### config.mk
export PLATFORM = asap7
export DESIGN_NAME = seq_mul_sel_flat
export DESIGN_NICKNAME = d
export VERILOG_FILES = /design/src/rtl/seq_mul_sel_if.sv /design/src/rtl/seq_mul_sel.sv /design/src/flat_wrapper.sv
export SDC_FILE = /design/constraint.sdc
export NUM_CORES = 1
export LEC_CHECK = 0
export BUFFER_PORTS_ARGS = -buffer_cell BUFx2_ASAP7_75t_R
export CAP_MARGIN = 20
export CORE_MARGIN = 2
export CORE_UTILIZATION = 40
export CORNER = WC
export DETAILED_ROUTE_END_ITERATION = 8
export GPL_TIMING_DRIVEN = 0
export RECOVER_POWER = 50
export SYNTH_ARGS = -nofsm -noshare
export SYNTH_HDL_FRONTEND = slang
export SYNTH_SLANG_ARGS = --single-unit
### constraint.sdc
# times in ps, capacitances in fF
create_clock -name clk -period 575 [get_ports clk]
set_input_delay 115 -clock clk [delete_from_list [all_inputs] [get_ports clk]]
set_output_delay 115 -clock clk [all_outputs]
set_load 0.5 [all_outputs]
### src/rtl/seq_mul_sel_if.sv
// Operand, control and result bundle for the sequential multiply-and-select block.
// The master side supplies operands and control. The slave side returns status and the product.
interface seq_mul_sel_if #(
  parameter int WIDTH = 4
);
  logic [WIDTH-1:0]   a;
  logic [WIDTH-1:0]   b;
  logic [WIDTH-1:0]   c;
  logic [WIDTH-1:0]   d;
  logic               sel;
  logic               en_n;
  logic               start;
  logic               busy;
  logic               done;
  logic [2*WIDTH-1:0] y;

  modport master (
    output a, b, c, d, sel, en_n, start,
    input  busy, done, y
  );

  modport slave (
    input  a, b, c, d, sel, en_n, start,
    output busy, done, y
  );
endinterface

### src/rtl/seq_mul_sel.sv
// Shift-add unsigned multiplier that computes A*B or C*D, selected by sel when start is accepted.
// It runs WIDTH iterations per product. The result is held until the next completed multiply.
//
// state | meaning
// IDLE  | waiting for start with en_n low; operands are latched on acceptance
// RUN   | one shift-add iteration per clock; en_n high aborts without an update
// DONE  | single-cycle done pulse after the product register is loaded
module seq_mul_sel #(
  parameter int WIDTH = 4
) (
  input  logic          clk,
  input  logic          rst_n,
  seq_mul_sel_if.slave  bus
);
  localparam int PW = 2 * WIDTH;
  localparam int CW = $clog2(WIDTH + 1);
  localparam logic [CW-1:0] CNT_LAST = CW'(WIDTH - 1);

  typedef enum logic [1:0] {
    IDLE = 2'd0,
    RUN  = 2'd1,
    DONE = 2'd2
  } state_t;

  state_t           state, state_nxt;
  logic [PW-1:0]    mcand, mcand_nxt;
  logic [WIDTH-1:0] mplier, mplier_nxt;
  logic [PW-1:0]    acc, acc_nxt;
  logic [PW-1:0]    acc_sum;
  logic [CW-1:0]    cnt, cnt_nxt;
  logic [PW-1:0]    prod, prod_nxt;

  always_ff @(posedge clk or negedge rst_n) begin
    if (!rst_n) begin
      state  <= IDLE;
      mcand  <= '0;
      mplier <= '0;
      acc    <= '0;
      cnt    <= '0;
      prod   <= '0;
    end else begin
      state  <= state_nxt;
      mcand  <= mcand_nxt;
      mplier <= mplier_nxt;
      acc    <= acc_nxt;
      cnt    <= cnt_nxt;
      prod   <= prod_nxt;
    end
  end

  always_comb begin
    state_nxt  = state;
    mcand_nxt  = mcand;
    mplier_nxt = mplier;
    acc_nxt    = acc;
    cnt_nxt    = cnt;
    prod_nxt   = prod;
    acc_sum    = acc + (mplier[0] ? mcand : '0);

    unique case (state)
      IDLE: begin
        if (bus.start && !bus.en_n) begin
          mcand_nxt  = {{WIDTH{1'b0}}, (bus.sel ? bus.c : bus.a)};
          mplier_nxt = bus.sel ? bus.d : bus.b;
          acc_nxt    = '0;
          cnt_nxt    = '0;
          state_nxt  = RUN;
        end
      end
      RUN: begin
        // An abort leaves the datapath frozen; the next accepted start reloads it anyway.
        if (bus.en_n) begin
          state_nxt = IDLE;
        end else begin
          acc_nxt    = acc_sum;
          mcand_nxt  = mcand << 1;
          mplier_nxt = mplier >> 1;
          cnt_nxt    = cnt + CW'(1);
          if (cnt == CNT_LAST) begin
            prod_nxt  = acc_sum;
            state_nxt = DONE;
          end
        end
      end
      DONE: begin
        state_nxt = IDLE;
      end
      default: begin
        state_nxt = IDLE;
      end
    endcase
  end

  assign bus.busy = (state == RUN);
  assign bus.done = (state == DONE);
  assign bus.y    = bus.en_n ? '0 : prod;

endmodule

### src/flat_wrapper.sv
// flat-port wrapper written by rule: the top's interface ports become plain ports
module seq_mul_sel_flat 
#(
  parameter int WIDTH = 4
)
  (clk, rst_n, bus_a, bus_b, bus_c, bus_d, bus_sel, bus_en_n, bus_start, bus_busy, bus_done, bus_y);
  seq_mul_sel_if #(.WIDTH(WIDTH)) bus_i ();
  input  logic clk;
  input  logic rst_n;
  input wire logic [$bits(bus_i.a)-1:0] bus_a;
  input wire logic [$bits(bus_i.b)-1:0] bus_b;
  input wire logic [$bits(bus_i.c)-1:0] bus_c;
  input wire logic [$bits(bus_i.d)-1:0] bus_d;
  input wire logic [$bits(bus_i.sel)-1:0] bus_sel;
  input wire logic [$bits(bus_i.en_n)-1:0] bus_en_n;
  input wire logic [$bits(bus_i.start)-1:0] bus_start;
  output wire logic [$bits(bus_i.busy)-1:0] bus_busy;
  output wire logic [$bits(bus_i.done)-1:0] bus_done;
  output wire logic [$bits(bus_i.y)-1:0] bus_y;
  assign bus_i.a = bus_a;
  assign bus_i.b = bus_b;
  assign bus_i.c = bus_c;
  assign bus_i.d = bus_d;
  assign bus_i.sel = bus_sel;
  assign bus_i.en_n = bus_en_n;
  assign bus_i.start = bus_start;
  assign bus_busy = bus_i.busy;
  assign bus_done = bus_i.done;
  assign bus_y = bus_i.y;
  seq_mul_sel #(.WIDTH(WIDTH)) u_core (.clk(clk), .rst_n(rst_n), .bus(bus_i));
endmodule
==> metrics.csv, run 1 <==
metric;value;unit
status;finished, final reports clean;
synth_comb_area_leader;compound AO/OA/AOI/OAI gates;
vdd_ir_drop_max;1260;uV
max_freq;1770;MHz
multi_input_area;16.2;um2
fin_util;49.9;%
dr.pass1.iters;2;
yosysMostFrequentCell;DFFASRHQNx1;
grt_overflow;0;
power_density;4710;nW/um2
final_cells;364;
nNetsFinal;322;
syn_area_per_cell;0.140;um2
ys_async_sr_fraction;100;%
postCtsHoldBufs;0;
syn_to_final_growth;19.8;%
cts.repair.resized;0;
viasPerCell;6.07;
avgRoutedWirePerCell;1.65;um
cts_sinks;33;
grtUsageTotal;4.60;%
dieArea;167;um2
grt_pass1_vias;1994;
switching_share;35.0;%
cp.required;628;ps
cap_violations;0;
drt-total-wl;600;um
diodes;0;
synth_commonest_cells;33 x DFFASRHQNx1, 25 x AO21x1, 23 x INVx1;
p_leak;398;nW
grt_max_degree;34;
synth-main-ff-cell;DFFASRHQNx1;
synth_cells;227;
p_comb_share;43.9;%
period_minus_slack;564;ps
synth_top_area_share;39.2;%
criticalPathCategory;reg2reg;
yosys.area.top_type;DFFASRHQNx1;
dp_cells;353;
ys_types;34;
die_x;12.9;um
clkPwrFrac;16.6;%
cts_buffers;5;
grt_first_pass_wirelength;993;um
initialDrtViolationCount;34;
final_area;38.2;um2
placed_area;37.3;um2
gp_congestion;0.553;
p_seq_share;39.4;%
fin_crit_sh;98.2;%
ys_warn_count;1;
fin_worst_skew;6.95;ps
synthAdderAreaFrac;1.92;%
syn_area;31.9;um2
start_kind;register;
vias;2209;
ys_seq_elements;33;
fill_cells;444;
setup_violations;0;
grtUsagem3;8.42;%
portBuffers;30;
rsz0062_at_grt;no;
hold_viol_final;0;
synth_compound_area_share;23.8;%
synth_xor_area_share;7.18;%
ant_nets;0;
clk_pin_slew_worst_paths;47;ps
p_sw;63.0;uW
grt_use_m4;2.63;%
drive_gt1_share;38.0;%
num_rows;32;
design.core.area;76.5;um2
grtUsagem2;10.4;%
clk_latency;76;ps
critPathCaptureType;register;
cts_max_level;2;
clockBufferDepth;2;
die_y;12.9;um
p_int;116;uW
path_max_fanout;3;
tightestPinTransition;226;ps
report.final.slew_viol_count;0;
regArea;12.5;um2
hold_path.class;in2async;
seq_area_frac_synth;39.2;%
start_util;41.7;%
grt.busiest_layer;M2;
drc;0;
dp_hpwl;460;um
synth.area.top_cells;DFFASRHQNx1 39%, AO21x1 6.9%, XNOR2x2 5.0%;
arrival;618;ps
max-slew-margin-rel;29.3;%
cts_root_buf;BUFx2;
synth-simple-area-share;18.0;%
ios;31;
tritoncts;done;
## layer usage
metal	wire length [um]	vias up
M1	-	870
M2	257	1229
M3	268	96
M4	62	14
M5	12	0
M6	0	0
M7	0	-
## cells by family after synthesis
logic type,Yosys count
compound gates,68
xor+xnor,14
fa+ha+maj,4
buf+inv,44
flops,33
other cells,1
simple gates,63
## power by group through the flow
stage	registers (mW)	clock network, mW	logic [mW]
4_1_cts	0.0711	0.0305	0.0797
2_1_floorplan	0.0713	0	0.0669
3_5_place_dp	0.0727	0	0.0788
6_report	0.0709	0.0299	0.0790
5_1_grt	0.0723	0.0323	0.0839
3_3_place_gp	0.0726	0	0.0784
## cells in the final DEF (no fill, tap or decap)
cell type	instances
BUFx2	51
DFFASRHQNx1	33
TIEHIx1	33
AO21x1	25
INVx1	23
NOR2x1	18
AND2x2	14
XNOR2x2	10
AOI21x1	8
OA211x2	7
OR3x1	6
NAND2x1	6
AND3x1	6
OAI22x1	6
BUFx6f	5
AO221x1	5
OAI21x1	5
OR2x2	4
AO32x1	4
OR4x1	4
OR2x4	4
OA21x2	4
OA22x2	3
XNOR2x1	3
INVx2	2
MAJx2	2
BUFx3	2
BUFx12f	1
OR5x2	1
AO22x2	1
MAJx3	1
XOR2x2	1
FAx1	1
BUFx8	1
## flip-flops by register name (all words and copies together), names as in the netlist
signal and count:
u_core.mplier 4, u_core.mcand 8, u_core.state 2, u_core.prod 8, u_core.acc 8, u_core.cnt 3
## stage by stage
step | hold WS [ps] | worst slack (ps) | setup TNS, ps | total power [mW]
finish | 70.4 | 10.6 | 0 | 0.180
global placement | 83.8 | -19.2 | -19.2 | 0.151
floorplan | 79.1 | 17.7 | 0 | 0.138
detailed placement | 85.0 | -17.3 | -17.3 | 0.151
CTS | 74.3 | 2.76 | 0 | 0.181
global route | 75.7 | 0.650 | 0 | 0.188
## cell type report
class / count / area share (%)
Timing Repair Buffer: 35 / 6.71
Buffer: 18 / 4.92
Clock buffer: 7 / 1.60
Multi-Input combinational cell: 149 / 42.4
Inverter: 25 / 2.94
Tie cell: 33 / 3.78
Sequential cell: 33 / 32.7
Tap cell: 64 / 4.88
## critical path, cell delays in order (launching register included)
cell and delay [ps]:
DFFASRHQNx1 107, BUFx2 45, OR3x1 49, BUFx6f 30, FAx1 39, BUFx3 42
NAND2x1 13, MAJx2 42, OA21x2 40, OA22x2 42, XNOR2x1 25, AO32x1 39
BUFx2 27
## path summary, 6_finish.rpt
path,from,to,slack (ps),cells past startpoint
worst max-delay path,u_core.mplier[0]$_DFFE_PN0P_,u_core.acc[6]$_DFFE_PN0P_,11,12
worst min-delay path,rst_n,u_core.acc[5]$_DFFE_PN0P_,70,1
worst max register to register,u_core.mplier[0]$_DFFE_PN0P_,u_core.acc[6]$_DFFE_PN0P_,11,12
worst min register to register,u_core.mplier[1]$_DFFE_PN0P_,u_core.mplier[1]$_DFFE_PN0P_,83,1
max in group asynchronous,rst_n,u_core.mplier[2]$_DFFE_PN0P_,446,1
min in group clk,u_core.mplier[1]$_DFFE_PN0P_,u_core.mplier[1]$_DFFE_PN0P_,83,1
## repair_timing
item / CTS / global route
setup endpoints to repair: 1 / 1
setup buffers: 2 / 3
gates cloned: 0 / 0
pin swaps: 0 / 1
Power figures use the tool's default switching activity.
==> inputs of run 2 (changes only) <==
- clock period: 575 -> 602 ps (I/O delays scaled with it)
==> run 2 against run 1 <==
Net effect:
- total power down 4.7%
- via count decreased by 3.1%
- sequential power is 4.4% lower
- first-iteration DRC count rose by 12%
- highest routed layer unchanged
==> metrics.csv, run 2 (same netlist as run 1, synthesis figures left out) <==
metric;value;unit;change
arrival;637;ps;+19 ps
hold_path.class;in2async;;
multi_input_area;16.2;um2;unchanged
clkPwrFrac;16.6;%;about the same
max_freq;1710;MHz;-3.3%
dieArea;167;um2;unchanged
start_util;41.7;%;unchanged
path_max_fanout;10;;+7
ios;31;;unchanged
diodes;0;;unchanged
fin_util;49.7;%;-0.25 points
cts.repair.resized;0;;unchanged
postCtsHoldBufs;0;;unchanged
status;finished, final reports clean;;
final_common_cell;BUFx2;;
design.core.area;76.5;um2;unchanged
dr_wl_m3;262;um;-2.2%
grt_max_degree;34;;unchanged
viasPerCell;5.93;;-2.3%
layout_common_cells;48 x BUFx2, 33 x DFFASRHQNx1, 33 x TIEHIx1, 25 x AO21x1, 23 x INVx1;;
endpoint;u_core.acc[6]$_DFFE_PN0P_;;
clk_latency;76;ps;about the same
grt_first_pass_wirelength;992;um;-0.10%
fill_cells;441;;-0.68%
p_seq_share;39.6;%;+0.2 points
fin_worst_skew;7.06;ps;+0.114 ps
p_int;111;uW;-4.6%
p_leak;393;nW;-1.3%
clockBufferDepth;2;;unchanged
p_sw;60.0;uW;-4.9%
die_y;12.9;um;unchanged
report.final.slew_viol_count;0;;unchanged
cts_buffers;5;;unchanged
grt_pass1_vias;1982;;-0.60%
cp.required;655;ps;+27 ps
fin_crit_sh;97.0;%;-1.2 points
period_minus_slack;584;ps;+19.5 ps
wirelength_m2;258;um;+0.39%
syn_to_final_growth;19.3;%;
cap_violations;0;;unchanged
power_density;4510;nW/um2;-4.2%
cts_max_level;2;;unchanged
portBuffers;30;;unchanged
regArea;12.5;um2;unchanged
reg_top3;u_core.acc (8), u_core.mcand (8), u_core.prod (8);;
criticalPathCategory;reg2reg;;
critPathCaptureType;register;;
avgRoutedWirePerCell;1.65;um;-0.18%
rsz0062_at_grt;no;;
r2r_slack;18;ps;+7 ps
grt_overflow;0;;unchanged
startpoint;u_core.mplier[0]$_DFFE_PN0P_;;
setup_violations;0;;unchanged
switching_share;35.0;%;-0.067 points
tightestPinTransition;226;ps;-0.521 ps
num_rows;32;;unchanged
initialDrtViolationCount;38;;+12%
tritoncts;done;;
grtUsageTotal;4.59;%;-0.0083 points
wl_m4;61;um;-1.6%
cts_root_buf;BUFx2;;
max-slew-margin-rel;29.4;%;+0.16 points
drive_gt1_share;37.4;%;-0.63 points
die_x;12.9;um;unchanged
drc;0;;unchanged
clk_pin_slew_worst_paths;47;ps;about the same
setup_tns;0;ps;unchanged
postCtsSetupRepairBufs;0;;-2
nNetsFinal;319;;-0.93%
ant_nets;0;;unchanged
cts_sinks;33;;unchanged
rr_startpoint;u_core.mplier[0]$_DFFE_PN0P_;;
highest_layer;M5;;
hold_viol_final;0;;unchanged
drt-total-wl;594;um;-1.0%
vias;2140;;-3.1%
r2r-end;u_core.acc[6]$_DFFE_PN0P_;;
reg2reg_depth;12;;unchanged
dp_hpwl;460;um;unchanged
start_kind;register;;
dr.pass1.iters;3;;+1
vdd_ir_drop_max;1200;uV;-4.4%
p_comb_share;43.8;%;about the same
gp_congestion;0.553;;unchanged
run 2: cell types whose count changed in the layout (fill, tap and decap cells not counted):
cell / delta
BUFx4f: +1
BUFx2: -3
BUFx3: -1
run 2: worst min path at each step:
stage / slack, ps / to / startpoint / cells past startpoint
floorplan: 79 / u_core.mplier[1]$_DFFE_PN0P_ / u_core.mplier[1]$_DFFE_PN0P_ / 1
global placement: 84 / u_core.mplier[1]$_DFFE_PN0P_ / u_core.mplier[1]$_DFFE_PN0P_ / 1
detailed placement: 85 / u_core.mplier[1]$_DFFE_PN0P_ / u_core.mplier[1]$_DFFE_PN0P_ / 1
CTS: 80 / u_core.prod[5]$_DFFE_PN0P_ / rst_n / 1
global route: 81 / u_core.acc[5]$_DFFE_PN0P_ / rst_n / 1
finish: 76 / u_core.acc[5]$_DFFE_PN0P_ / rst_n / 1
run 2: per-layer routing:
layer	vias to the layer above	GRT usage [%]
M3	84	8.35
M1	865	-
M2	1178	10.4
M6	0	0
M7	-	0
M5	0	1.20
M4	13	2.63
run 2: cell type report:
class | count | area share, %
Multi-Input combinational cell | 149 | 42.6
Sequential cell | 33 | 32.9
Timing Repair Buffer | 31 | 5.94
Buffer | 19 | 5.25
Tap cell | 64 | 4.91
Tie cell | 33 | 3.80
Inverter | 25 | 2.95
Clock buffer | 7 | 1.61
run 2: power groups by stage:
stage	Clock (mW)	Combinational [mW]	Sequential [mW]
final	0.0285	0.0750	0.0678
after global routing	0.0308	0.0797	0.0691
after CTS	0.0292	0.0754	0.0682
after detailed placement	0	0.0752	0.0694
after global placement	0	0.0749	0.0693
after floorplan	0	0.0639	0.0681
run 2: critical path: stages (launching register included):
cell	delay, ps
DFFASRHQNx1	113
BUFx6f	45
BUFx4f	42
OR2x2	43
FAx1	45
INVx1	38
AO21x1	39
AO21x1	30
OA21x2	30
OA22x2	42
XNOR2x1	25
AO32x1	39
BUFx2	28
run 2: stage by stage:
stage / area (um2) / std cells / total power, mW / setup WS (ps) / hold slack (ps)
floorplan: 33.3 / 259 / 0.132 / 44.7 / 79.1
global placement: 37.3 / 353 / 0.144 / 7.76 / 83.8
detailed placement: 37.3 / 353 / 0.145 / 9.70 / 85.0
CTS: 38.0 / 360 / 0.173 / 5.57 / 79.7
global route: 38.0 / 361 / 0.180 / 0.524 / 81.1
finish: 38.0 / 361 / 0.171 / 18.0 / 75.6
==> inputs of run 3 (changes only) <==
- CORE_MARGIN: 2 -> 1.5
- RECOVER_POWER: 50 -> default
==> run 3 against run 2 <==
Net effect:
- clock skew decreased by 0.44 ps
- clock power rose by 5%
- via count rose by 1.5%
- final area up 0.38%
- largest cell class unchanged
- sequential power hardly changed
- maximum frequency is 0.10% higher
- total power up 1.0%
- die area shrank 15%
- hold slack got worse by 1.0 ps
==> metrics.csv, run 3 (same netlist as run 1, synthesis figures left out) <==
metric;value;unit;change
status;finished, final reports clean;;
fin_crit_sh;96.9;%;-0.099 points
p_seq_share;39.2;%;-0.4 points
max-slew-margin-rel;31.2;%;+1.8 points
vdd_ir_drop_max;1100;uV;-8.4%
design.core.area;77.0;um2;+0.61%
grt_max_degree;34;;unchanged
dr_wl_m3;272;um;+3.8%
p_int;112;uW;+0.58%
clk_latency;77;ps;about the same
drive_gt1_share;37.8;%;+0.42 points
postCtsHoldBufs;0;;unchanged
dp_hpwl;458;um;-0.61%
reg_top3;u_core.acc (8), u_core.mcand (8), u_core.prod (8);;
power_density;4540;nW/um2;+0.62%
die_x;11.9;um;-7.7%
hold_viol_final;0;;unchanged
r2r_slack;19;ps;about the same
hold_path.class;in2async;;
max_stage_delay;114;ps;about the same
syn_to_final_growth;19.7;%;
num_rows;32;;unchanged
slowest_stage;DFFASRHQNx1;;
reg2reg_depth;12;;unchanged
vias;2172;;+1.5%
diodes;0;;unchanged
clockBufferDepth;2;;unchanged
clkPwrFrac;17.2;%;+0.6 points
fin_worst_skew;6.63;ps;-0.436 ps
placed_area;37.3;um2;unchanged
rsz0062_at_grt;no;;
crit_family;compound AO/OA/AOI/OAI gates;;
r2r-end;u_core.acc[6]$_DFFE_PN0P_;;
period_minus_slack;583;ps;-0.597 ps
ios;31;;unchanged
p_sw;61.0;uW;+1.8%
start_util;41.4;%;-0.25 points
initialDrtViolationCount;49;;+29%
drc;0;;unchanged
cap_violations;0;;unchanged
report.final.slew_viol_count;0;;unchanged
clk_pin_slew_worst_paths;48;ps;about the same
dr.pass1.iters;2;;-1
critPathCaptureType;register;;
drt-total-wl;590;um;-0.67%
path_buf_inv;4;;unchanged
max_freq;1710;MHz;+0.10%
viasPerCell;5.98;;+0.94%
setup_violations;0;;unchanged
highest_layer;M5;;
rr_startpoint;u_core.mplier[0]$_DFFE_PN0P_;;
setup_slack;18.6;ps;+0.597 ps
grt_first_pass_wirelength;984;um;-0.81%
portBuffers;30;;unchanged
setup_tns;0;ps;unchanged
wirelength_m2;240;um;-7.0%
path_cells;BUFx6f > BUFx4f > OR2x2 > FAx1 > INVx1 > AO21x1 > AO21x1 > OA21x2 > OA22x2 > XNOR2x1 > AO32x1 > BUFx2;;
wl_m4;66;um;+8.2%
tritoncts;done;;
grtUsageTotal;5.49;%;+0.90 points
criticalPathCategory;reg2reg;;
final_area;38.2;um2;+0.38%
arrival;639;ps;+2 ps
layout_common_cells;49 x BUFx2, 33 x DFFASRHQNx1, 33 x TIEHIx1, 25 x AO21x1, 23 x INVx1;;
dieArea;142;um2;-15%
gp_congestion;0.539;;-2.6%
path_max_fanout;10;;unchanged
cts_root_buf;BUFx2;;
cts_max_level;2;;unchanged
final_common_cell;BUFx2;;
tightestPinTransition;220;ps;-5.72 ps
avgRoutedWirePerCell;1.63;um;-1.2%
switching_share;35.3;%;+0.27 points
crit_top_cell;AO21x1;;
start_kind;register;;
grt_pass1_vias;2013;;+1.6%
nNetsFinal;320;;+0.31%
p_leak;395;nW;+0.64%
grt_overflow;0;;unchanged
dp_slack;9.74;ps;+0.0446 ps
cp.required;657;ps;+2 ps
ant_nets;0;;unchanged
cts_buffers;5;;unchanged
die_y;11.9;um;-7.7%
cts_sinks;33;;unchanged
p_comb_share;43.6;%;-0.2 points
==> run 3: cell types whose count changed in the layout (fill, tap and decap cells not counted) <==
cell   previous run  this run
BUFx2            48        49
INVx3             0         1
==> run 3: worst max-delay path by stage <==
stage                            startpoint                        end  depth (start not counted)
2_1_floorplan  u_core.mplier[0]$_DFFE_PN0P_  u_core.acc[6]$_DFFE_PN0P_                         12
3_3_place_gp   u_core.mplier[0]$_DFFE_PN0P_  u_core.acc[6]$_DFFE_PN0P_                         12
3_5_place_dp   u_core.mplier[0]$_DFFE_PN0P_  u_core.acc[6]$_DFFE_PN0P_                         12
4_1_cts        u_core.mplier[0]$_DFFE_PN0P_  u_core.acc[6]$_DFFE_PN0P_                         12
5_1_grt        u_core.mplier[0]$_DFFE_PN0P_  u_core.acc[6]$_DFFE_PN0P_                         12
6_report       u_core.mplier[0]$_DFFE_PN0P_  u_core.acc[6]$_DFFE_PN0P_                         12
==> run 3: timing repair <==
action                                  in CTS  in global routing
setup buffers                                0                  2
resized for setup                            0                  0
endpoints found under the setup margin       0                  1
==> run 3: through the flow <==
step | utilization, % | std cells | power, mW | hold slack, ps
global route | 49.6 | 363 | 0.181 | 77.9
detailed placement | 48.5 | 353 | 0.145 | 84.2
CTS | 49.4 | 361 | 0.174 | 79.2
global placement | 48.5 | 353 | 0.144 | 83.8
finish | 49.6 | 363 | 0.173 | 74.6
floorplan | - | 259 | 0.132 | 79.1
==> run 3: area by class of cell <==
type	count	area, um2
Buffer	19	2.00
Clock buffer	7	0.612
Clock inverter	1	0.0729
Fill cell	441	38.8
Inverter	25	1.12
Multi-Input combinational cell	149	16.2
Sequential cell	33	12.5
Tap cell	64	1.87
Tie cell	33	1.44
Timing Repair Buffer	32	2.33
==> run 3: per-layer routing <==
layer,global-route usage [%],vias to the layer above
M1,-,865
M3,10.3,103
M2,12.6,1194
M6,0,0
M5,1.41,0
M7,0,-
M4,2.63,10
==> run 3: power groups by stage <==
stage | clock network (mW) | logic [mW] | registers, mW
after floorplan | 0 | 0.0639 | 0.0681
after global placement | 0 | 0.0748 | 0.0693
after detailed placement | 0 | 0.0754 | 0.0695
after CTS | 0.0306 | 0.0755 | 0.0682
after global routing | 0.0326 | 0.0801 | 0.0688
final | 0.0298 | 0.0754 | 0.0679
